File: config.mk
export PLATFORM = ihp-sg13g2
export DESIGN_NAME = hazard_scoreboard
export DESIGN_NICKNAME = d
export VERILOG_FILES = /design/src/rtl/hazard_scoreboard_pkg.sv /design/src/rtl/hazard_scoreboard_match.sv /design/src/rtl/hazard_scoreboard.sv
export SDC_FILE = /design/constraint.sdc
export NUM_CORES = 1
export LEC_CHECK = 0
export BUFFER_PORTS_ARGS = -buffer_cell sg13g2_buf_4
export CAP_MARGIN = 20
export CORE_MARGIN = 24
export CORE_UTILIZATION = 35
export DETAILED_ROUTE_END_ITERATION = 8
export GPL_TIMING_DRIVEN = 0
export PLACE_DENSITY_LB_ADDON = 0.1
export SLEW_MARGIN = 30
export SYNTH_ARGS = -nofsm -noshare
export SYNTH_HDL_FRONTEND = slang
export SYNTH_SLANG_ARGS = --single-unit
File: constraint.sdc
create_clock -name clk -period 1.57 [get_ports clk]
set_input_delay 0.0785 -clock clk [delete_from_list [all_inputs] [get_ports clk]]
set_output_delay 0.0785 -clock clk [all_outputs]
set_load 0.005 [all_outputs]
File: src/rtl/hazard_scoreboard_pkg.sv
// Shared types and constants for the hazard scoreboard.
// Default widths, MDU latencies and Tnew/Tuse encodings.
package hazard_scoreboard_pkg;

    localparam int PKG_REG_AW = 5;
    localparam int PKG_TNEW_W = 2;

    // Write descriptor at the default widths
    typedef struct packed {
        logic                  valid;
        logic [PKG_REG_AW-1:0] dst;
        logic [PKG_TNEW_W-1:0] tnew;
    } desc_t;

    localparam int SEL_GRF = 0;

    localparam int MULT_LAT_C = 5;
    localparam int DIV_LAT_C  = 10;

    // Tnew measured at E entry
    localparam logic [PKG_TNEW_W-1:0] TNEW_JAL  = 2'd0;
    localparam logic [PKG_TNEW_W-1:0] TNEW_ALU  = 2'd1;
    localparam logic [PKG_TNEW_W-1:0] TNEW_LOAD = 2'd2;

    // Tuse measured at D
    localparam logic [PKG_TNEW_W-1:0] TUSE_BRANCH = 2'd0;
    localparam logic [PKG_TNEW_W-1:0] TUSE_ALU    = 2'd1;

endpackage

File: src/rtl/hazard_scoreboard_match.sv
// Priority match of one source register against the write pipeline.
// Lowest stage index at or above LO wins; $0 never matches.
module hs_match
    import hazard_scoreboard_pkg::*;
#(
    parameter int N  = 3,
    parameter int LO = 0,
    parameter int AW = 5,
    parameter int TW = 2,
    parameter int IW = 3
) (
    input  logic [AW-1:0]        src_i,
    input  logic                 use_i,
    input  logic [N-1:0]         vld_i,
    input  logic [N-1:0][AW-1:0] dst_i,
    input  logic [N-1:0][TW-1:0] tnew_i,
    output logic                 hit_o,
    output logic [IW-1:0]        idx_o,
    output logic [TW-1:0]        tnew_o
);

    // Scan oldest to youngest so the nearest match overwrites
    always_comb begin
        hit_o  = 1'b0;
        idx_o  = '0;
        tnew_o = '0;
        for (int k = N - 1; k >= LO; k--) begin
            if (use_i && src_i != '0 &&
                vld_i[k] && dst_i[k] == src_i) begin
                hit_o  = 1'b1;
                idx_o  = IW'(k);
                tnew_o = tnew_i[k];
            end
        end
    end

endmodule

File: src/rtl/hazard_scoreboard.sv
// Hazard scoreboard: in-flight write pipeline, forward selects,
// data/MDU stall and the multiply/divide busy counter.
module hazard_scoreboard
    import hazard_scoreboard_pkg::*;
#(
    parameter int NUM_STAGES = 3,
    parameter int REG_AW     = PKG_REG_AW,
    parameter int TNEW_W     = PKG_TNEW_W,
    parameter int SEL_W      = 3,
    parameter int MULT_LAT   = MULT_LAT_C,
    parameter int DIV_LAT    = DIV_LAT_C
) (
    input  logic              clk,
    input  logic              rst_n,
    input  logic [REG_AW-1:0] d_rs,
    input  logic [REG_AW-1:0] d_rt,
    input  logic [TNEW_W-1:0] d_tuse_rs,
    input  logic [TNEW_W-1:0] d_tuse_rt,
    input  logic              d_use_rs,
    input  logic              d_use_rt,
    input  logic              d_wr_en,
    input  logic [REG_AW-1:0] d_wr_dst,
    input  logic [TNEW_W-1:0] d_tnew,
    input  logic              d_is_mdu,
    input  logic              e_mdu_start,
    input  logic              e_mdu_div,
    output logic              stall,
    output logic [SEL_W-1:0]  fwd_sel_d_rs,
    output logic [SEL_W-1:0]  fwd_sel_d_rt,
    output logic [SEL_W-1:0]  fwd_sel_e_rs,
    output logic [SEL_W-1:0]  fwd_sel_e_rt,
    output logic              mdu_busy
);

    localparam int MAX_LAT = (MULT_LAT > DIV_LAT) ? MULT_LAT : DIV_LAT;
    localparam int CNT_W   = $clog2(MAX_LAT + 1);

    logic [NUM_STAGES-1:0]             vld_q, vld_d;
    logic [NUM_STAGES-1:0][REG_AW-1:0] dst_q, dst_d;
    logic [NUM_STAGES-1:0][TNEW_W-1:0] tnew_q, tnew_d;

    logic [REG_AW-1:0] e_rs_q, e_rs_d, e_rt_q, e_rt_d;
    logic              e_use_rs_q, e_use_rs_d;
    logic              e_use_rt_q, e_use_rt_d;

    logic [CNT_W-1:0]  cnt_q, cnt_d;
    logic              busy_q, busy_d;

    logic              d_rs_hit, d_rt_hit, e_rs_hit, e_rt_hit;
    logic [SEL_W-1:0]  d_rs_idx, d_rt_idx, e_rs_idx, e_rt_idx;
    logic [TNEW_W-1:0] d_rs_tn, d_rt_tn, e_rs_tn, e_rt_tn;
    logic              d_rs_haz, d_rt_haz, mdu_stall;

    hs_match #(
        .N(NUM_STAGES), .LO(0), .AW(REG_AW), .TW(TNEW_W), .IW(SEL_W)
    ) u_m_d_rs (
        .src_i(d_rs), .use_i(d_use_rs),
        .vld_i(vld_q), .dst_i(dst_q), .tnew_i(tnew_q),
        .hit_o(d_rs_hit), .idx_o(d_rs_idx), .tnew_o(d_rs_tn)
    );

    hs_match #(
        .N(NUM_STAGES), .LO(0), .AW(REG_AW), .TW(TNEW_W), .IW(SEL_W)
    ) u_m_d_rt (
        .src_i(d_rt), .use_i(d_use_rt),
        .vld_i(vld_q), .dst_i(dst_q), .tnew_i(tnew_q),
        .hit_o(d_rt_hit), .idx_o(d_rt_idx), .tnew_o(d_rt_tn)
    );

    hs_match #(
        .N(NUM_STAGES), .LO(1), .AW(REG_AW), .TW(TNEW_W), .IW(SEL_W)
    ) u_m_e_rs (
        .src_i(e_rs_q), .use_i(e_use_rs_q),
        .vld_i(vld_q), .dst_i(dst_q), .tnew_i(tnew_q),
        .hit_o(e_rs_hit), .idx_o(e_rs_idx), .tnew_o(e_rs_tn)
    );

    hs_match #(
        .N(NUM_STAGES), .LO(1), .AW(REG_AW), .TW(TNEW_W), .IW(SEL_W)
    ) u_m_e_rt (
        .src_i(e_rt_q), .use_i(e_use_rt_q),
        .vld_i(vld_q), .dst_i(dst_q), .tnew_i(tnew_q),
        .hit_o(e_rt_hit), .idx_o(e_rt_idx), .tnew_o(e_rt_tn)
    );

    assign d_rs_haz  = d_rs_hit && (d_rs_tn > d_tuse_rs);
    assign d_rt_haz  = d_rt_hit && (d_rt_tn > d_tuse_rt);
    assign mdu_stall = d_is_mdu && (busy_q || e_mdu_start);
    assign stall     = rst_n && (d_rs_haz || d_rt_haz || mdu_stall);

    assign fwd_sel_d_rs = (d_rs_hit && d_rs_tn == '0) ?
                          d_rs_idx + 1'b1 : SEL_W'(SEL_GRF);
    assign fwd_sel_d_rt = (d_rt_hit && d_rt_tn == '0) ?
                          d_rt_idx + 1'b1 : SEL_W'(SEL_GRF);
    assign fwd_sel_e_rs = (e_rs_hit && e_rs_tn == '0) ?
                          e_rs_idx + 1'b1 : SEL_W'(SEL_GRF);
    assign fwd_sel_e_rt = (e_rt_hit && e_rt_tn == '0) ?
                          e_rt_idx + 1'b1 : SEL_W'(SEL_GRF);

    assign mdu_busy = busy_q;

    // Age descriptors one stage; stage 0 takes D or a bubble
    always_comb begin
        vld_d  = '0;
        dst_d  = '0;
        tnew_d = '0;
        for (int k = 1; k < NUM_STAGES; k++) begin
            vld_d[k]  = vld_q[k-1];
            dst_d[k]  = dst_q[k-1];
            tnew_d[k] = (tnew_q[k-1] == '0) ? '0 : tnew_q[k-1] - 1'b1;
        end
        if (!stall) begin
            vld_d[0]  = d_wr_en && (d_wr_dst != '0);
            dst_d[0]  = d_wr_dst;
            tnew_d[0] = d_tnew;
        end
    end

    // E source tags follow D unless D is held back
    always_comb begin
        e_rs_d     = '0;
        e_rt_d     = '0;
        e_use_rs_d = 1'b0;
        e_use_rt_d = 1'b0;
        if (!stall) begin
            e_rs_d     = d_rs;
            e_rt_d     = d_rt;
            e_use_rs_d = d_use_rs;
            e_use_rt_d = d_use_rt;
        end
    end

    // MDU countdown; a new start always reloads
    always_comb begin
        cnt_d = (cnt_q == '0) ? '0 : cnt_q - 1'b1;
        if (e_mdu_start)
            cnt_d = e_mdu_div ? CNT_W'(DIV_LAT) : CNT_W'(MULT_LAT);
        busy_d = (cnt_d != '0);
    end

    // All scoreboard state; reset drops everything in flight
    always_ff @(posedge clk or negedge rst_n) begin
        if (!rst_n) begin
            vld_q      <= '0;
            dst_q      <= '0;
            tnew_q     <= '0;
            e_rs_q     <= '0;
            e_rt_q     <= '0;
            e_use_rs_q <= 1'b0;
            e_use_rt_q <= 1'b0;
            cnt_q      <= '0;
            busy_q     <= 1'b0;
        end else begin
            vld_q      <= vld_d;
            dst_q      <= dst_d;
            tnew_q     <= tnew_d;
            e_rs_q     <= e_rs_d;
            e_rt_q     <= e_rt_d;
            e_use_rs_q <= e_use_rs_d;
            e_use_rt_q <= e_use_rt_d;
            cnt_q      <= cnt_d;
            busy_q     <= busy_d;
        end
    end

    // A producer still pending when its consumer reaches E means D missed a stall
    a_e_ready: assert property (@(posedge clk) disable iff (!rst_n)
        !(e_rs_hit && e_rs_tn != '0) && !(e_rt_hit && e_rt_tn != '0));

endmodule

==> flow_summary.ini, run 1 <==
[sta]
hold_viol = 0
period_minus_slack_ps = 1930
setup_viol = 25
drv_fanout = 0
rsz0062_at_grt = true
fin_skew_ps = 5.86
worstMarginPinSlew_ps = 377
slew_headroom_pct = 85.0
clock.fmax_ghz = 0.517
maxSlewViolCount = 0
layout_setup_ws_ps = -364
post-route-period-util_pct = 123

[cells_and_area]
drive_above_1_share_pct = 22.4
diodes = 0
fin_nets = 412
stdcell_count = 388
register_area_um2 = 2020
multi_input_area_um2 = 2360
fillers = 727
area_growth_pct = 34.8

[drt]
first_iter_violations = 145
post-route-drc-count = 0
wl_metal4_um = 464
metal3_length_mm = 4.96
viasPerCell = 6.13
drt_pass1_iterations = 4
num_vias = 2379
wl_metal2_mm = 5.71
routed_wl_mm = 11.1
ant_nets = 0
wl_per_cell_um = 28.7

[floorplanning]
rows = 29
ioPinCount = 43
core_area_um2 = 12400
dieArea_um2 = 26000
tap_cells = 0
die_x_um = 161
die_h_um = 161
initial_core_util_pct = 36.3

[power]
pwr-share-seq_pct = 65.0
switching_power_mw = 0.466
p_per_area_nw_per_um2 = 390
p_int_mw = 1.89
clkPwrFrac_pct = 19.9
peakVddDrop_uv = 7990
total_leakage_power_nw = 430
switching_share_pct = 19.8
power_frac_comb_pct = 15.1

[hold_path]
min_path_type = in -> reg

[run_status]
outcome = finished, violations left
violations = negative setup slack

[setup_path]
critPathBufInv = 3
crit_path_start = dst_d[13]$_DFF_PN0_
max_stage_delay_ps = 270
reg2reg_slack_ps = -360
cp-end-kind = register
cp_max_fo = 7
crit_cells = 10
cp_top_family = simple AND/OR/NAND/NOR gates
crit_chain = xor2_1 > nor4_2 > nand4_1 > a221oi_1 > buf_2 > nor3_1 > or4_1 > buf_8 > buf_16 > a221oi_1
worstReg2RegEnd = e_use_rs_q$_DFF_PN0_
required_ps = 1630
cp-start-kind = register
slowest_stage = or4_1
critical_path_class = reg -> reg
arrival_ps = 1990
critPathMostFrequentCell = a221oi_1
regToRegStartpoint = dst_d[13]$_DFF_PN0_
crit_end = e_use_rs_q$_DFF_PN0_
ff2ff_path_depth = 10

[global_routing]
antenna_found_initial = 0
overflow = 0
grt_pass1_vias = 2430
grt_usage_pct = 5.95
grt_max_degree = 9
grt_first_pass_wirelength_mm = 17.0

[flow_run]
cap_violations = 0

[cts]
cts.sinks = 41
clk_latency_ps = 230
cts_root_buf = buf_4
clk_path_buf_depth = 2
cts_max_level = 3
cts.clk_slew.worst_paths_ps = 40
cts_tree = built
cts_made_buffers = 9

[yosys]
synth_area_leaders = dfrbpq_1, xor2_1, a221oi_1
syn_area_per_cell_um2 = 16.6
synth_flop_cell = dfrbpq_1
synth.most_common_cell = dfrbpq_1
synth_area_um2 = 4490
syn_inst = 271
synth_top_area_share_pct = 44.7
synth_cell_types = 26
ys_top_cells_by_count = dfrbpq_1, xor2_1, a221oi_1, inv_1, xnor2_1
yosysTopAreaCell = dfrbpq_1
yosys_warnings = 1
ys_seq_area_share_pct = 44.7
yosys_register_bits = 41

[placement]
gp_congestion = 0.499
dp_hpwl_mm = 8.47
port_buffers = 38
place_inst = 328
place_ws_ps = -564
==> flip-flops by register name (all words and copies together), names as in the netlist <==
signal / count
e_use_rt_q: 1
e_rs_q: 5
dst_q: 5
e_rt_q: 5
dst_d: 10
tnew_q: 6
vld_q: 3
mdu_busy: 1
cnt_q: 4
e_use_rs_q: 1
==> per-layer routing <==
layer	track usage, %	vias up	part of all wire [%]
Metal5	0	-	0
Metal4	0.0174	0	4.2
Metal3	9.36	55	45
Metal2	15.0	1085	51
Metal1	-	1239	-
==> layout make-up <==
type                       instances  share of cell area, %
multi-input combinational        193                   39.0
sequential                        41                   33.4
timing repair buffer              98                   20.1
clock buffer                       9                   2.16
buffer                            13                   2.10
inverter                          23                   2.07
clock inverter                     7                  0.630
tie                                4                  0.480
==> through the flow <==
stage | power [mW] | setup TNS [ps] | util (%) | hold slack, ps | instance area (um2)
6_report | 2.36 | -6570 | 48.9 | 23.3 | 6050
5_1_grt | 2.46 | -9420 | 48.9 | 2.82 | 6050
4_1_cts | 2.33 | -5240 | 46.6 | 1.12 | 5760
3_5_place_dp | 1.83 | -8980 | 41.9 | 212 | 5180
3_3_place_gp | 1.81 | -5880 | 41.0 | 207 | 5070
2_1_floorplan | 1.69 | -266 | - | 150 | 4520
==> cells by family after synthesis <==
kind of cell	share of synthesized area [%]
XOR/XNOR	15.5
flip-flops	44.7
AO/OA/AOI/OAI	13.8
AND/OR/NAND/NOR	20.6
other	0.162
buffers and inverters	5.21
==> worst min path at each step <==
stage	start	to	cells after the start
after CTS	d_wr_dst[2]	dst_d[7]$_DFF_PN0_	3
after global routing	d_rt[1]	e_rt_q[1]$_DFF_PN0_	3
after floorplan	e_mdu_start	cnt_q[2]$_DFF_PN0_	1
after detailed placement	vld_q[0]$_DFF_PN0_	vld_q[1]$_DFF_PN0_	0
after global placement	vld_q[0]$_DFF_PN0_	vld_q[1]$_DFF_PN0_	0
final	d_wr_dst[4]	dst_d[9]$_DFF_PN0_	3
==> power by group through the flow <==
stage | sequential (mW) | combinational (mW) | clock, mW
after floorplan | 1.53 | 0.155 | 0
final | 1.53 | 0.356 | 0.469
after detailed placement | 1.55 | 0.274 | 0
after global placement | 1.55 | 0.257 | 0
after CTS | 1.53 | 0.319 | 0.483
after global routing | 1.54 | 0.391 | 0.532
==> what timing repair did <==
item                                    4_1_cts  5_1_grt
hold buffers                                  7        3
setup buffers                                20       15
endpoints found under the setup margin       25       26
hold endpoints to repair                      7        3
pin swaps                                    18       34
resized for setup                            22       21
==> tightest hold or removal path: stages <==
cell      delay [ps]
buf_4             60
inv_1             50
a221oi_1          40
==> cell usage in the layout (no fill, tap or decap), types with 4 or more instances in the layout <==
cell type,Yosys,final
a21o_1,4,4
a21oi_1,8,8
a221oi_1,25,25
and2_1,8,8
and4_1,6,6
buf_1,11,45
buf_2,0,10
buf_4,2,49
buf_8,0,4
dfrbpq_1,41,33
dfrbpq_2,0,8
dlygate4sd3_1,0,10
inv_1,23,30
nand2_1,11,11
nand3_1,4,4
nand4_1,11,11
nor2_1,13,11
nor2b_1,5,5
nor3_1,9,7
nor4_2,1,10
o21ai_1,11,11
or2_1,5,5
tielo,1,4
xnor2_1,20,20
xor2_1,28,28
(Power assumes the default switching activity.)
==> inputs of run 2 (changes only) <==
clock period = 1.95 ns   (was 1.57 ns; I/O delays follow)
==> run 2 against run 1 <==
  * The flow still finishes with violations (negative setup slack)
  * Maximum frequency shrank 2.0%
  * Critical path depth is 3 higher
  * Register-to-register slack better by 340 ps
  * Largest cell class unchanged
  * Highest routed layer unchanged
==> flow_summary.ini, run 2 (same netlist as run 1, synthesis figures left out) <==
[run_status]
outcome = finished, violations left
violations = negative setup slack

[sta]
period_minus_slack_ps = 1970
worstMarginPinSlew_ps = 409
fin_skew_ps = 4.56
slew_headroom_pct = 83.7
clock.fmax_ghz = 0.507
setup_viol = 5
post-route-period-util_pct = 101
drv_fanout = 0
hold_viol = 0
rsz0062_at_grt = true
layout_setup_ws_ps = -22.9
maxSlewViolCount = 0

[drt]
ant_nets = 0
first_iter_violations = 121
wl_per_cell_um = 29.1
post-route-drc-count = 0
drt_pass1_iterations = 4
viasPerCell = 6.21
routed_wl_mm = 10.9
num_vias = 2316

[setup_path]
cp-start-kind = register
reg2reg_slack_ps = -20
critical_path_class = reg -> reg
arrival_ps = 2050
required_ps = 2020
cp_max_fo = 8
cp-end-kind = register

[cells_and_area]
utilization_pct = 46.3
layout_common_cells = buf_4, buf_1, dfrbpq_1
mostFrequentLayoutCell = buf_4
diodes = 0
drive_above_1_share_pct = 17.2
area_growth_pct = 27.5
largest_reg_flops = 10
fin_nets = 397

[global_routing]
grt_first_pass_wirelength_mm = 16.8
grt_max_degree = 9
antenna_found_initial = 0
grt_pass1_vias = 2429
grt_usage_pct = 5.88
overflow = 0

[power]
peakVddDrop_uv = 2270
power_mw = 1.86
clkPwrFrac_pct = 20.2
switching_share_pct = 19.6
total_leakage_power_nw = 440
pwr-share-seq_pct = 66.1
switching_power_mw = 0.365
p_int_mw = 1.50
power_frac_comb_pct = 13.7
p_per_area_nw_per_um2 = 325

[floorplanning]
tap_cells = 0
core_area_um2 = 12400
initial_core_util_pct = 36.3
dieArea_um2 = 26000
rows = 29
die_h_um = 161
die_x_um = 161
ioPinCount = 43

[placement]
dp_hpwl_mm = 8.46
port_buffers = 38
gp_congestion = 0.497

[cts]
clk_latency_ps = 230
cts_max_level = 3
cts.sinks = 41
cts_root_buf = buf_4
cts_made_buffers = 9
cts_tree = built
clk_path_buf_depth = 2
cts.clk_slew.worst_paths_ps = 40

[flow_run]
cap_violations = 0

[hold_path]
min_path_type = in -> reg
## run 2: final cells by class
class,count,area (um2)
clock inverters,7,38.1
inverters,23,125
clock buffers,9,131
plain buffers,13,118
tie cells,4,29.0
fillers,776,6640
multi-input cells,193,2280
flip-flops and latches,41,2020
repair buffers,83,985
## run 2: final timing paths
| path | start | cells after the start | endpoint |
|---|---|---|---|
| setup / recovery | dst_d[12]$_DFF_PN0_ | 13 | e_rs_q[4]$_DFF_PN0_ |
| hold / removal | d_wr_dst[2] | 3 | dst_d[7]$_DFF_PN0_ |
| setup reg to reg | dst_d[12]$_DFF_PN0_ | 13 | e_rs_q[4]$_DFF_PN0_ |
| hold reg to reg | vld_q[0]$_DFF_PN0_ | 0 | vld_q[1]$_DFF_PN0_ |
| max in group asynchronous | rst_n | 4 | dst_d[10]$_DFF_PN0_ |
| min in group asynchronous | rst_n | 2 | cnt_q[2]$_DFF_PN0_ |
## run 2: power groups by stage
stage | logic [mW] | clock network [mW] | registers (mW)
finish | 0.255 | 0.377 | 1.23
detailed placement | 0.221 | 0 | 1.25
global placement | 0.207 | 0 | 1.25
global route | 0.282 | 0.425 | 1.24
CTS | 0.236 | 0.387 | 1.23
floorplan | 0.124 | 0 | 1.23
## run 2: layer usage
| layer | track usage [%] | part of all wire, % | routed length [um] | vias up |
|---|---|---|---|---|
| Metal3 | 9.15 | 45 | 4860 | 46 |
| Metal2 | 14.9 | 53 | 5720 | 1060 |
| Metal5 | 0 | 0 | 0 | - |
| Metal4 | 0.191 | 2.6 | 284 | 0 |
| Metal1 | - | - | - | 1210 |
## run 2: worst max-delay path, cell delays in order, from the launching register on
cell and delay (ps):
dfrbpq_2 200, xor2_1 110, nor4_2 210, nand4_1 170, buf_1 110, a221oi_1 150, buf_2 120, buf_2 80
buf_1 60, nor3_1 40, or4_1 210, buf_8 100, buf_16 70, a221oi_1 170
## run 2: stage by stage
step	cells	worst slack (ps)	area, um2	hold WS [ps]	setup TNS [ps]
2_1_floorplan	274	332	4510	169	0
3_3_place_gp	312	-36.3	5060	206	-54.6
3_5_place_dp	329	-241	5190	212	-2350
4_1_cts	363	23.1	5550	0.801	0
5_1_grt	373	-156	5720	5.84	-2480
6_report	373	-22.9	5720	23.6	-41.0
## run 2: timing repair
action                                  CTS  global route
endpoints found under the setup margin   19            21
gates resized for setup                  10             7
gates cloned                              0             0
pin swaps                                 7            15
hold endpoints to repair                  0             6
setup buffers                            20             8
hold buffers                              0             6
